`src/rtl/tlcd_text_writer.sv`:
```
// tlcd_text_writer
// Sends the LCD init command set once the custom-font loader is done, then
// draws a 2x16 character buffer. An UPDATE pulse requests a redraw; pulses
// arriving while busy are merged into one pending redraw.
// Every LCD write is a 3-cycle SETUP / STROBE / HOLD transaction.
// Optional build macro: TLCD_CURSOR_BLINK_EN (blinking cursor placed at the
// last written buffer position after every redraw).
module tlcd_text_writer #(
    parameter int CLEAR_WAIT = 16,
    parameter int LINE_LEN   = 16
) (
    input  logic       CLK,
    input  logic       RESETN,
    input  logic       FONT_DONE,
    input  logic       WR_EN,
    input  logic [4:0] WR_ADDR,
    input  logic [7:0] WR_DATA,
    input  logic       UPDATE,
    output logic       TLCD_E,
    output logic       TLCD_RS,
    output logic       TLCD_RW,
    output logic [7:0] TLCD_DATA,
    output logic       BUSY,
    output logic [2:0] STATE
);

    localparam logic [2:0] S_WAIT_FONT = 3'd0;
    localparam logic [2:0] S_INIT      = 3'd1;
    localparam logic [2:0] S_L1_ADDR   = 3'd2;
    localparam logic [2:0] S_L1_DATA   = 3'd3;
    localparam logic [2:0] S_L2_ADDR   = 3'd4;
    localparam logic [2:0] S_L2_DATA   = 3'd5;
    localparam logic [2:0] S_IDLE      = 3'd6;

    localparam logic [1:0] PH_SETUP  = 2'd0;
    localparam logic [1:0] PH_STROBE = 2'd1;

    localparam logic [4:0] LAST_IDX   = 5'(LINE_LEN - 1);
    localparam logic [7:0] CLEAR_CNT  = 8'(CLEAR_WAIT);
`ifdef TLCD_CURSOR_BLINK_EN
    localparam logic [7:0] CMD_DISP_ON = 8'h0F;
`else
    localparam logic [7:0] CMD_DISP_ON = 8'h0C;
`endif

    logic [2:0] r_state;
    logic [1:0] r_ph;
    logic [4:0] r_idx;
    logic [7:0] r_wait;
    logic       r_pend;
    logic       r_e;
    logic       r_rs;
    logic [7:0] r_data;
    logic [7:0] r_buf [2*LINE_LEN];
`ifdef TLCD_CURSOR_BLINK_EN
    logic [6:0] r_cursor;
`endif

    logic [4:0] w_next_idx;
    logic [7:0] w_init_cmd;

    // Next transaction index and the init command that goes with it
    always_comb begin
        w_next_idx = r_idx + 5'd1;
        case (w_next_idx[1:0])
            2'd0:    w_init_cmd = 8'h38;
            2'd1:    w_init_cmd = CMD_DISP_ON;
            2'd2:    w_init_cmd = 8'h06;
            2'd3:    w_init_cmd = 8'h01;
            default: w_init_cmd = 8'h38;
        endcase
    end

    // Buffer writes, pending-update flag, sequencer and registered bus outputs
    always_ff @(posedge CLK or posedge RESETN) begin
        if (RESETN) begin
            r_state <= S_WAIT_FONT;
            r_ph    <= PH_SETUP;
            r_idx   <= 5'd0;
            r_wait  <= 8'd0;
            r_pend  <= 1'b0;
            r_e     <= 1'b0;
            r_rs    <= 1'b0;
            r_data  <= 8'h00;
            for (int i = 0; i < 2*LINE_LEN; i++) begin
                r_buf[i] <= 8'h20;
            end
`ifdef TLCD_CURSOR_BLINK_EN
            r_cursor <= 7'd0;
`endif
        end else begin
            // Reads below see the pre-write value, so a same-cycle hit sends old data.
            if (WR_EN) begin
                r_buf[WR_ADDR] <= WR_DATA;
`ifdef TLCD_CURSOR_BLINK_EN
                r_cursor <= WR_ADDR[4] ? {3'b100, WR_ADDR[3:0]} : {3'b000, WR_ADDR[3:0]};
`endif
            end
            if (UPDATE && (r_state != S_IDLE)) begin
                r_pend <= 1'b1;
            end
            case (r_state)
                S_WAIT_FONT: begin
                    if (FONT_DONE) begin
                        r_state <= S_INIT;
                        r_idx   <= 5'd0;
                        r_ph    <= PH_SETUP;
                        r_rs    <= 1'b0;
                        r_data  <= 8'h38;
                    end
                end
                S_IDLE: begin
                    if (UPDATE || r_pend) begin
                        r_pend  <= 1'b0;
                        r_state <= S_L1_ADDR;
                        r_ph    <= PH_SETUP;
                        r_rs    <= 1'b0;
                        r_data  <= 8'h80;
                    end
                end
                default: begin
                    if (r_wait != 8'd0) begin
                        // Post-clear settle time: bus idle with E low
                        r_wait <= r_wait - 8'd1;
                        if (r_wait == 8'd1) begin
                            r_state <= S_L1_ADDR;
                            r_ph    <= PH_SETUP;
                            r_rs    <= 1'b0;
                            r_data  <= 8'h80;
                        end
                    end else if (r_ph == PH_SETUP) begin
                        r_ph <= PH_STROBE;
                        r_e  <= 1'b1;
                    end else if (r_ph == PH_STROBE) begin
                        r_ph <= 2'd2;
                        r_e  <= 1'b0;
                    end else begin
                        // End of HOLD: RS/DATA for the next transaction change only here
                        r_ph <= PH_SETUP;
                        case (r_state)
                            S_INIT: begin
                                if (r_idx < 5'd3) begin
                                    r_idx  <= w_next_idx;
                                    r_data <= w_init_cmd;
                                end else if (CLEAR_CNT != 8'd0) begin
                                    r_wait <= CLEAR_CNT;
                                end else begin
                                    r_state <= S_L1_ADDR;
                                    r_data  <= 8'h80;
                                end
                            end
                            S_L1_ADDR: begin
                                r_state <= S_L1_DATA;
                                r_idx   <= 5'd0;
                                r_rs    <= 1'b1;
                                r_data  <= r_buf[5'd0];
                            end
                            S_L1_DATA: begin
                                if (r_idx < LAST_IDX) begin
                                    r_idx  <= w_next_idx;
                                    r_data <= r_buf[{1'b0, w_next_idx[3:0]}];
                                end else begin
                                    r_state <= S_L2_ADDR;
                                    r_rs    <= 1'b0;
                                    r_data  <= 8'hC0;
                                end
                            end
                            S_L2_ADDR: begin
                                r_state <= S_L2_DATA;
                                r_idx   <= 5'd0;
                                r_rs    <= 1'b1;
                                r_data  <= r_buf[5'd16];
                            end
                            S_L2_DATA: begin
                                if (r_idx < LAST_IDX) begin
                                    r_idx  <= w_next_idx;
                                    r_data <= r_buf[{1'b1, w_next_idx[3:0]}];
                                end else if (r_idx == LAST_IDX) begin
`ifdef TLCD_CURSOR_BLINK_EN
                                    // Extra set-DDRAM-address command parks the cursor
                                    r_idx  <= w_next_idx;
                                    r_rs   <= 1'b0;
                                    r_data <= 8'h80 | {1'b0, r_cursor};
`else
                                    r_state <= S_IDLE;
`endif
                                end else begin
                                    r_state <= S_IDLE;
                                end
                            end
                            default: begin
                                r_state <= S_IDLE;
                            end
                        endcase
                    end
                end
            endcase
        end
    end

    assign TLCD_E    = r_e;
    assign TLCD_RS   = r_rs;
    assign TLCD_RW   = 1'b0;
    assign TLCD_DATA = r_data;
    assign BUSY      = (r_state != S_IDLE);
    assign STATE     = r_state;

endmodule

```
`config.mk`:
```
export PLATFORM = ihp-sg13g2
export DESIGN_NAME = tlcd_text_writer
export DESIGN_NICKNAME = d
export VERILOG_FILES = /design/src/rtl/tlcd_text_writer.sv
export SDC_FILE = /design/constraint.sdc
export NUM_CORES = 1
export LEC_CHECK = 0
export BUFFER_PORTS_ARGS = -buffer_cell sg13g2_buf_2
export CELL_PAD_IN_SITES_DETAIL_PLACEMENT = 0
export CELL_PAD_IN_SITES_GLOBAL_PLACEMENT = 1
export CORE_UTILIZATION = 37
export DETAILED_ROUTE_END_ITERATION = 10
export GPL_ROUTABILITY_DRIVEN = 0
export HOLD_SLACK_MARGIN = 0.02
export PLACE_DENSITY_LB_ADDON = 0.05
export SLEW_MARGIN = 20
export SYNTH_ARGS = -nofsm -noshare
export SYNTH_HDL_FRONTEND = slang
export SYNTH_SLANG_ARGS = --single-unit
export TNS_END_PERCENT = 30
```
`constraint.sdc`:
```
create_clock -name CLK -period 6.8 [get_ports CLK]
set_clock_uncertainty 0.05 [all_clocks]
set_input_delay 1.7 -clock CLK [delete_from_list [all_inputs] [get_ports CLK]]
set_output_delay 1.7 -clock CLK [all_outputs]
set_load 0.01 [all_outputs]
```
After elaboration in Yosys (flattened, before gate mapping)
Cells that the tools add are included.
{"block": "totals", "reg_bits": 285, "wordCells": 171}
{"block": "op_classes", "add_sub_neg": 2, "magnitude_cmp": 6, "n_eq_ne": 30, "muxes": 65, "bitwise": 6, "reduce_logical": 22}
{"cell": "$bwmux 256", "n": 1}
{"cell": "$mux 8", "n": 19}
{"cell": "$bmux 8 s5", "n": 2}
{"cell": "$demux 8 s5", "n": 1}
{"cell": "$pmux 8 s5", "n": 1}
{"cell": "$pmux 8 s4", "n": 1}
{"cell": "$mux 5", "n": 6}
{"cell": "$mux 3", "n": 8}
{"cell": "$reduce_and 8->1", "n": 3}
{"cell": "$ne 5x3->1 const B", "n": 4}
{"cell": "$ge 6x6->1 const B", "n": 3}
{"cell": "$pmux 8 s2", "n": 1}
{"cell": "$reduce_bool 8->1", "n": 2}
{"cell": "$pmux 3 s5", "n": 1}
{"cell": "$pmux 5 s3", "n": 1}
{"cell": "$mux 1", "n": 12}
{"cell": "$mux 2", "n": 6}
{"cell": "$ne 4x2->1 const B", "n": 3}
{"cell": "$not 5->6", "n": 2}
{"cell": "$ne 2x2->1 const B", "n": 5}
{"cell": "$pmux 5 s2", "n": 1}
{"cell": "$eq 3x3->1 const B", "n": 3}
{"cell": "$eq 8x1->1 const B", "n": 1}
{"cell": "$sub 8x1->8 const B", "n": 1}
{"cell": "29 further kinds", "n": 43}

Depth between registers and ports, before layout
Gate-level depths: netlist of run 1.
{"block": "depth", "ltp_word": 11, "ltp_mapped": 11, "depth_no_buf": 7}

Worst setup path after synthesis of run 1
No wires, ideal clock.
{"block": "synth_timing", "kind": "input-to-reg", "from": "input WR_ADDR[3]", "to": "register r_buf[168] in the netlist's numbering", "setup_ns": 0.122, "arrival_ns": 2.503, "required_ns": 6.628, "path_slack_ns": 4.125, "path_stages": 6, "path_buffers": 2, "cell_sequence": "buf_1 > nor2b_1 > nand2b_1 > nor2_1 > buf_1 > mux2_1"}
{"block": "synth_between", "elab_chain_len": 6}
{"element": "start, declared", "line": "16", "source": "input logic [4:0] WR_ADDR,"}
{"element": "$not 5->6 (not written as such) (*)", "line": "94", "source": "r_buf[WR_ADDR] <= WR_DATA;"}
{"element": "$ge 6x6->1 (not written as such) / $lt 6x1->1 (equally long branches)", "line": "94"}
{"element": "$logic_and 1x1->1 (not written as such)", "line": "94"}
{"element": "$mux 8 (not written as such)", "line": "94"}
{"element": "$demux 8 s5 (*)", "line": "94"}
{"element": "$bwmux 256 (*)", "line": "94"}
{"element": "end signal, assigned by index", "line": "86", "source": "r_buf[i] <= 8'h20;"}
{"element": "end signal, assigned by index", "line": "94"}
{"element": "end, declared", "line": "54", "source": "logic [7:0] r_buf [2*LINE_LEN];"}
Every way passes the cells marked *; elsewhere a longest branch is shown, timed or not.
A chain may end at the register's enable or synchronous reset.

==> results.yml, run 1 <==
sta:
  timing.fmax_ghz: 0.3234
  worst_pin_slew_ns: 0.6020
  drv_slew: 0
  setup_viol: 0
  rsz_0062_raised_after_global_routing: "no"
  finalSetupTns_ns: 0
  timing.final.crit_share_pct: 45.47
  final_critical_path_setup_slack_ns: 3.708
  fanout_violations: 0
  fin_crit_ns: 3.092
  finalHoldViolCount: 0
  worst_slew_margin_rel_pct: 75.99
min_path:
  timing.hold.worst.class: "flop to flop"
  min_delay_path_depth: 2
  min-delay-start: "TLCD_DATA[0]"
  hold_path_end: "TLCD_DATA[0]"
route:
  route.vias.total: 9676
  drt_first_iter_violations: 397
  via_to_cell_ratio: 6.966
  antenna_violating_nets_post_route: 0
  finalWirelength_um: 60040
  drt_pass1_iterations: 4
  average_wire_per_cell_in_the_routed_design_um: 43.23
  drc_errors: 0
global_routing:
  total_routing_resource_utilization_after_global_routing_pct: 8.860
  grt_remaining_overflow: 0
  maximum_number_of_pins_on_one_net_before_global_route_repair: 9
  antenna_found_initial: 0
  grt_pass1_wl_um: 87880
  number_of_global_route_vias_before_repair: 10670
layout:
  synth_to_final_area_change_pct: 9.523
  finish.net_count: 1404
  fillerInstances: 4088
  layout.area.seq_um2: 13960
  final_common_cell: "dfrbpq_1"
  finish.utilization_pct: 40.97
  multiInputGateArea_um2: 10430
  layout-drive-gt1-share_pct: 7.055
  post-route-cell-area_um2: 28110
  number_of_diodes_added_for_antenna_fixing: 0
  leading_cell_types_in_the_layout_fill_and_taps_excluded: "285 x dfrbpq_1, 256 x mux2_1, 170 x buf_1"
setup_path:
  cpPeakStageDelay_ns: 0.26
  critical_path_peak_fanout: 8
  start_kind: "primary input"
  path_class: "primary input to asynchronous set/reset pin"
  crit_arrival_ns: 3.18
  worstReg2RegStart: "r_idx[0]"
  path_common_cell: "buf_1"
  crit_path_top_delay_cell: "buf_1"
  end_kind: "asynchronous set/reset pin"
  worstReg2RegEnd: "TLCD_DATA[2]"
  worstPathRequired_ns: 6.88
  regToRegSetupSlack_ns: 4.28
  worstPathCellList: "buf_2, inv_1, buf_1, buf_1, buf_1, buf_1, buf_1"
  r2r.worst_path.cells: 10
synth:
  yosys_warnings: 1
  syn_area_per_cell_um2: 20.29
  postSynthRegisterBits: 285
  post_synth_num_cell_types: 41
  ys_seq_area_share_pct: 54.40
  syn-cell-area_um2: 25660
  postSynthNetCount: 1283
  synth_cells: 1265
  synth_flop_cell: "dfrbpq_1"
floorplan:
  io_pins: 33
  placementRows: 69
  well_tap_cell_count: 0
  chipHeight_um: 298.4
  die-area_um2: 89020
  placeableCoreArea_um2: 68610
  die_w_um: 298.4
  initial_core_util_pct: 37.41
power_and_ir_drop:
  worst_ir_drop_vdd_mv: 9.201
  power_density_of_the_placed_cells_nw_per_um2: 163.3
  total_power_mw: 4.591
  cellLeakagePower_nw: 2705
clock_network:
  clock-root-buffer: "buf_8"
  post-cts-setup-buffer-count: 0
  cts-buffers-inserted: 45
  clock_latency_reported_for_the_late_side_of_the_worst_skew_pair_ns: 0.32
  cts_tree: "done"
  ctsLongestPathBuffers: 3
  cts_resized: 0
  worst_setup_hold_path_clk_slew_ns: 0.02
  cts_htree_levels: 3
  clkSinkCount: 285
  hold_buffers: 0
place:
  dp.final_hpwl_um: 45430
  portBuffers: 31
  place_area_um2: 26060
  preCtsSetupSlack_ns: 3.352
job:
  maxCapViolations: 0
run_status:
  outcome: "complete, no violations"
-- metrics by stage --
stage	std cells	hold slack, ns
6_report	1389	0.2301
2_1_floorplan	1265	0.2126
3_5_place_dp	1339	0.2268
4_1_cts	1389	0.2348
3_3_place_gp	1339	0.2250
5_1_grt	1389	0.2601
-- final cells by class --
cell class              count  share of cell area [%]
clock buffers              50                   7.294
repair buffers            201                   5.390
flip-flops and latches    285                   49.67
tie cells                   1                 0.02582
inverters                  25                  0.5035
multi-input cells         827                   37.12
-- sequential cells by signal (all words and copies together), names as in the netlist --
name,count
r_buf,256
TLCD_DATA,8
r_idx,5
TLCD_E,1
r_wait,8
TLCD_RS,1
r_ph,2
STATE,3
r_pend,1
-- synthesized netlist by cell type (3+ instances only) --
master | n | area share (%)
nor2_1 | 123 | 3.5
nor2_2 | 3 | 0.13
nand2_1 | 41 | 1.2
a21o_1 | 13 | 0.64
dfrbpq_1 | 285 | 54
buf_4 | 10 | 0.57
inv_1 | 22 | 0.47
nand4_1 | 4 | 0.17
xnor2_1 | 4 | 0.23
a22oi_1 | 20 | 0.85
or2_1 | 17 | 0.60
nor3_1 | 21 | 0.74
and3_1 | 3 | 0.15
xor2_1 | 3 | 0.17
nor4_1 | 10 | 0.42
nor2b_1 | 17 | 0.60
mux4_1 | 18 | 2.7
inv_2 | 3 | 0.085
and2_1 | 19 | 0.67
buf_2 | 25 | 0.88
a221oi_1 | 22 | 1.2
buf_1 | 87 | 2.5
mux2_1 | 256 | 18
a21oi_1 | 73 | 2.6
buf_8 | 5 | 0.46
o21ai_1 | 108 | 3.8
nand2_2 | 3 | 0.13
nand3_1 | 14 | 0.49
nand2b_1 | 19 | 0.67
-- worst max-delay path, delay by kind of cell --
| kind | cells | cell delay (ns) |
|---|---|---|
| buffers and inverters | 7 | 1.49 |
-- report_power, final --
part           internal [mW]  switching (mW)
combinational          0.203           0.144
sequential              2.66           0.108
clock                  0.959           0.515
total                   3.82           0.766
-- how the worst max path moves through the flow --
stage,cells after the start,slack [ns],start,to
floorplan,1,0.03,RESETN,STATE[0]
global placement,7,3.41,RESETN,r_buf[97]
detailed placement,7,3.35,RESETN,r_buf[113]
CTS,7,3.71,RESETN,r_buf[97]
global route,7,3.62,RESETN,r_buf[113]
finish,7,3.71,RESETN,r_buf[75]
-- cell families after synthesis --
logic type / count (synthesis) / synth area share [%]
and+or+nand+nor: 307 / 10.14
DFF: 285 / 54.40
muxes: 276 / 20.93
AOI/OAI and AO/OA: 237 / 9.188
buffers and inverters: 152 / 4.921
xor gates and xnor gates: 7 / 0.3959
other: 1 / 0.02828
-- metal layers --
layer	wire length, um	vias up	global-route usage [%]
Metal5	0	-	0
Metal4	768	0	0.09097
Metal3	29810	96	15.66
Metal2	29460	4641	20.05
Metal1	-	4939	-
No activity file was read; power rests on OpenSTA's default activity.
==> run 2, diff against run 1 <==
clock period = 2.88 ns   (was 6.8 ns; I/O delays follow)
==> results.yml, run 2 (synthesis gave the netlist of run 1 again) <==
setup_path:
  worstPathBufferInverterCount: 2
  worstPathCellList: "buf_2, nor2b_1, buf_2, a21oi_1, o21ai_1, a221oi_1, nor4_1, o21ai_1"
  start_kind: "flop"
  r2r.worst_path.cells: 8
  crit_arrival_ns: 2.36
  end_kind: "flop"
  path_class: "flop to flop"
  worstPathRequired_ns: 3.03
  crit_path_top_delay_cell: "nor2b_1"
  critPathTopFamily: "simple AND/OR/NAND/NOR gates"
  levels_on_crit_path: 8
  cpPeakStageDelay_ns: 0.46
  critical_path_peak_fanout: 8
clock_network:
  cts_resized: 0
  clock_latency_reported_for_the_late_side_of_the_worst_skew_pair_ns: 0.33
  cts-buffers-inserted: 45
  clkSinkCount: 285
  worst_setup_hold_path_clk_slew_ns: 0.03
  ctsLongestPathBuffers: 3
  cts_htree_levels: 3
  cts_tree: "done"
  post-cts-setup-buffer-count: 0
  clock-root-buffer: "buf_8"
  hold_buffers: 0
sta:
  drv_slew: 0
  finalHoldViolCount: 0
  rsz_0062_raised_after_global_routing: "no"
  fin_crit_ns: 2.213
  worst_slew_margin_rel_pct: 76.01
  fanout_violations: 0
  timing.fmax_ghz: 0.4519
  finalSetupTns_ns: 0
  timing.final.crit_share_pct: 76.84
  setup_viol: 0
  worst_pin_slew_ns: 0.6015
layout:
  number_of_flip_flops_under_the_largest_register_name: 256
  final_common_cell: "dfrbpq_1"
  post-route-cell-area_um2: 28260
  synth_to_final_area_change_pct: 10.12
  max_flop_register: "r_buf"
  finish.net_count: 1420
  fillerInstances: 4102
  number_of_diodes_added_for_antenna_fixing: 0
  layout-drive-gt1-share_pct: 8.114
  leading_cell_types_in_the_layout_fill_and_taps_excluded: "285 x dfrbpq_1, 256 x mux2_1, 171 x buf_1"
min_path:
  min_delay_path_depth: 2
  timing.hold.worst.class: "flop to flop"
route:
  finalWirelength_um: 60440
  drt_first_iter_violations: 485
  average_wire_per_cell_in_the_routed_design_um: 43.02
  via_to_cell_ratio: 6.944
  antenna_violating_nets_post_route: 0
  drt_pass1_iterations: 4
  route.vias.total: 9757
  drc_errors: 0
job:
  maxCapViolations: 0
global_routing:
  grt_remaining_overflow: 0
  maximum_number_of_pins_on_one_net_before_global_route_repair: 9
  number_of_global_route_vias_before_repair: 10960
  antenna_found_initial: 0
  grt_pass1_wl_um: 89560
  total_routing_resource_utilization_after_global_routing_pct: 9.024
floorplan:
  placementRows: 69
  initial_core_util_pct: 37.41
  die_w_um: 298.4
  io_pins: 33
  placeableCoreArea_um2: 68610
  die-area_um2: 89020
  well_tap_cell_count: 0
  chipHeight_um: 298.4
place:
  portBuffers: 31
  dp.final_hpwl_um: 46370
  place_area_um2: 26210
run_status:
  outcome: "complete, no violations"
power_and_ir_drop:
  cellLeakagePower_nw: 2695
  worst_ir_drop_vdd_mv: 4.373
  power_density_of_the_placed_cells_nw_per_um2: 384.0
==> run 2: changes by cell type in the layout (fill, tap and decap cells not counted), sizes merged <==
cell / before / now
buf: 251 / 267
==> run 2: stage by stage <==
stage / hold slack (ns) / utilization (%) / cells / setup slack [ns] / total power [mW]
after floorplan: 0.2126 / - / 1265 / 0.6563 / 7.112
after global placement: 0.2244 / 38.21 / 1355 / 0.5923 / 7.418
after detailed placement: 0.2250 / 38.21 / 1355 / 0.5791 / 7.419
after CTS: 0.2329 / 41.20 / 1405 / 0.6733 / 10.90
after global routing: 0.2467 / 41.20 / 1405 / 0.4798 / 11.20
final: 0.2321 / 41.20 / 1405 / 0.6669 / 10.85
==> run 2: tightest hold or removal path: stages (launching register included) <==
cell and delay, ns:
dfrbpq_1 0.17, nand2_1 0.04, o21ai_1 0.04
==> run 2: where the power goes <==
group	total, mW	switching (mW)	internal [mW]
registers	6.55	0.263	6.28
logic	0.823	0.341	0.482
clock network	3.49	1.22	2.26
total	10.9	1.82	9.03
==> run 2: final timing paths <==
| kind | slack [ns] | end | from |
|---|---|---|---|
| setup / recovery | 0.67 | TLCD_DATA[2] | r_idx[0] |
| hold / removal | 0.23 | TLCD_DATA[1] | TLCD_DATA[1] |
| setup reg to reg | 0.67 | TLCD_DATA[2] | r_idx[0] |
| hold reg to reg | 0.23 | TLCD_DATA[1] | TLCD_DATA[1] |
| max in group asynchronous | 1.38 | r_buf[186] | RESETN |
| min in group asynchronous | 0.60 | r_buf[244] | RESETN |
==> run 2: area by class of cell <==
type / count / area [um2] / share of cell area (%)
inverter: 25 / 147.0 / 0.5200
multi-input combinational: 827 / 10430 / 36.91
sequential: 285 / 13960 / 49.40
timing repair buffer: 217 / 1664 / 5.887
clock buffer: 50 / 2050 / 7.254
tie: 1 / 7.258 / 0.02568
==> run 2: per-layer routing <==
layer   global-route usage [%]  vias up  wire length, um
Metal5                       0        -                0
Metal4                0.009575        0              861
Metal3                   15.89       93            29670
Metal2                   20.58     4687            29910
Metal1                       -     4977                -
==> run 3, diff against run 2 <==
clock period = 1.8 ns   (was 2.88 ns; I/O delays follow)
==> results.yml, run 3 (synthesis gave the netlist of run 1 again) <==
route:
  drt_pass1_iterations: 4
  finalWirelength_um: 62710
  via_to_cell_ratio: 6.818
  drt_first_iter_violations: 437
  average_wire_per_cell_in_the_routed_design_um: 42.14
  route.vias.total: 10150
  antenna_violating_nets_post_route: 0
  drc_errors: 0
power_and_ir_drop:
  cellLeakagePower_nw: 2655
  power_density_of_the_placed_cells_nw_per_um2: 596.0
  worst_ir_drop_vdd_mv: 10.38
global_routing:
  maximum_number_of_pins_on_one_net_before_global_route_repair: 9
  grt_remaining_overflow: 0
  antenna_found_initial: 0
  number_of_global_route_vias_before_repair: 11090
  grt_pass1_wl_um: 91160
  total_routing_resource_utilization_after_global_routing_pct: 9.210
sta:
  rsz_0062_raised_after_global_routing: "yes"
  timing.final.crit_share_pct: 94.92
  finalHoldViolCount: 0
  worst_slew_margin_rel_pct: 87.09
  fin_crit_ns: 1.709
  finalSetupTns_ns: 0
  setup_viol: 0
  drv_slew: 0
  fanout_violations: 0
  timing.fmax_ghz: 0.5853
  worst_pin_slew_ns: 0.3237
floorplan:
  die_w_um: 298.4
  initial_core_util_pct: 37.41
  chipHeight_um: 298.4
  well_tap_cell_count: 0
  die-area_um2: 89020
  placementRows: 69
  io_pins: 33
  placeableCoreArea_um2: 68610
clock_network:
  clock-root-buffer: "buf_8"
  clock_latency_reported_for_the_late_side_of_the_worst_skew_pair_ns: 0.31
  post-cts-setup-buffer-count: 0
  cts_tree: "done"
  ctsLongestPathBuffers: 3
  cts-buffers-inserted: 45
  hold_buffers: 0
  worst_setup_hold_path_clk_slew_ns: 0.03
  cts_htree_levels: 3
  clkSinkCount: 285
min_path:
  timing.hold.worst.class: "flop to flop"
  min-delay-start: "r_buf[229]"
setup_path:
  worstReg2RegStart: "r_idx[1]"
  crit_arrival_ns: 1.21
  timing.critical_path.from: "STATE[2]"
  path_class: "flop to output pin"
  end_kind: "output pin"
  worstPathRequired_ns: 1.30
  start_kind: "flop"
  critical_path_peak_fanout: 8
layout:
  final_common_cell: "dfrbpq_1"
  finish.utilization_pct: 42.69
  leading_cell_types_in_the_layout_fill_and_taps_excluded: "284 x dfrbpq_1, 256 x mux2_1, 190 x buf_1"
  number_of_diodes_added_for_antenna_fixing: 0
  finish.net_count: 1503
  number_of_flip_flops_under_the_largest_register_name: 256
  max_flop_register: "r_buf"
  layout-drive-gt1-share_pct: 12.23
  synth_to_final_area_change_pct: 14.12
place:
  dp.final_hpwl_um: 47420
  portBuffers: 31
job:
  maxCapViolations: 0
run_status:
  outcome: "complete, no violations"
run 3: cell types whose count changed in the layout (fill, tap and decap cells not counted), sizes merged:
cell  delta
buf     +83
run 3: power by group:
group          internal [mW]  switching, mW
Combinational          0.791          0.569
Sequential              10.1          0.428
Clock                   3.62           1.99
run 3: cell type report:
| type | instances | area, um2 |
|---|---|---|
| tie | 1 | 7.258 |
| inverter | 25 | 154.2 |
| clock buffer | 50 | 2050 |
| timing repair buffer | 300 | 2667 |
| fill | 4027 | 39320 |
| sequential | 285 | 13960 |
| multi-input combinational | 827 | 10450 |
run 3: stage by stage:
step                      hold slack [ns]  total power, mW  area (um2)  worst slack, ns  cells
after CTS                          0.2353            17.49       29270          0.01278   1488
after detailed placement           0.2275            11.92       27210          0.02825   1438
final                              0.2355            17.45       29290          0.09148   1488
after global placement             0.2236            11.91       27210          0.02820   1438
after floorplan                    0.2126            11.36       25680           0.3745   1265
after global routing               0.2486            17.96       29290         -0.04963   1488
run 3: what timing repair did:
action | CTS | global route
setup endpoints to repair | 1 | 7
pin swaps | 0 | 1
gates resized for setup | 2 | 5
run 3: worst max-delay path, stage by stage, from the launching register on:
cell	delay, ns
dfrbpq_1	0.27
buf_2	0.17
inv_2	0.04
nor2_2	0.11
buf_2	0.15
nand2_1	0.06
buf_2	0.09
run 3: worst paths after layout:
path	to	slack, ns	cells past startpoint
setup / recovery	BUSY	0.09	6
hold / removal	r_buf[229]	0.24	2
setup reg to reg	TLCD_DATA[3]	0.10	11
hold reg to reg	r_buf[229]	0.24	2
max in group asynchronous	r_buf[196]	0.76	4
min in group asynchronous	r_buf[154]	0.43	3
run 3: routing by layer:
layer   up-vias  track usage, %  part of all wire [%]  wire length (um)
Metal1     5141               -                     -                 -
Metal2     4897           20.17                    47             29590
Metal3      107           16.76                    51             31870
Metal4        0          0.1676                   2.0              1245
Metal5        -               0                     0                 0
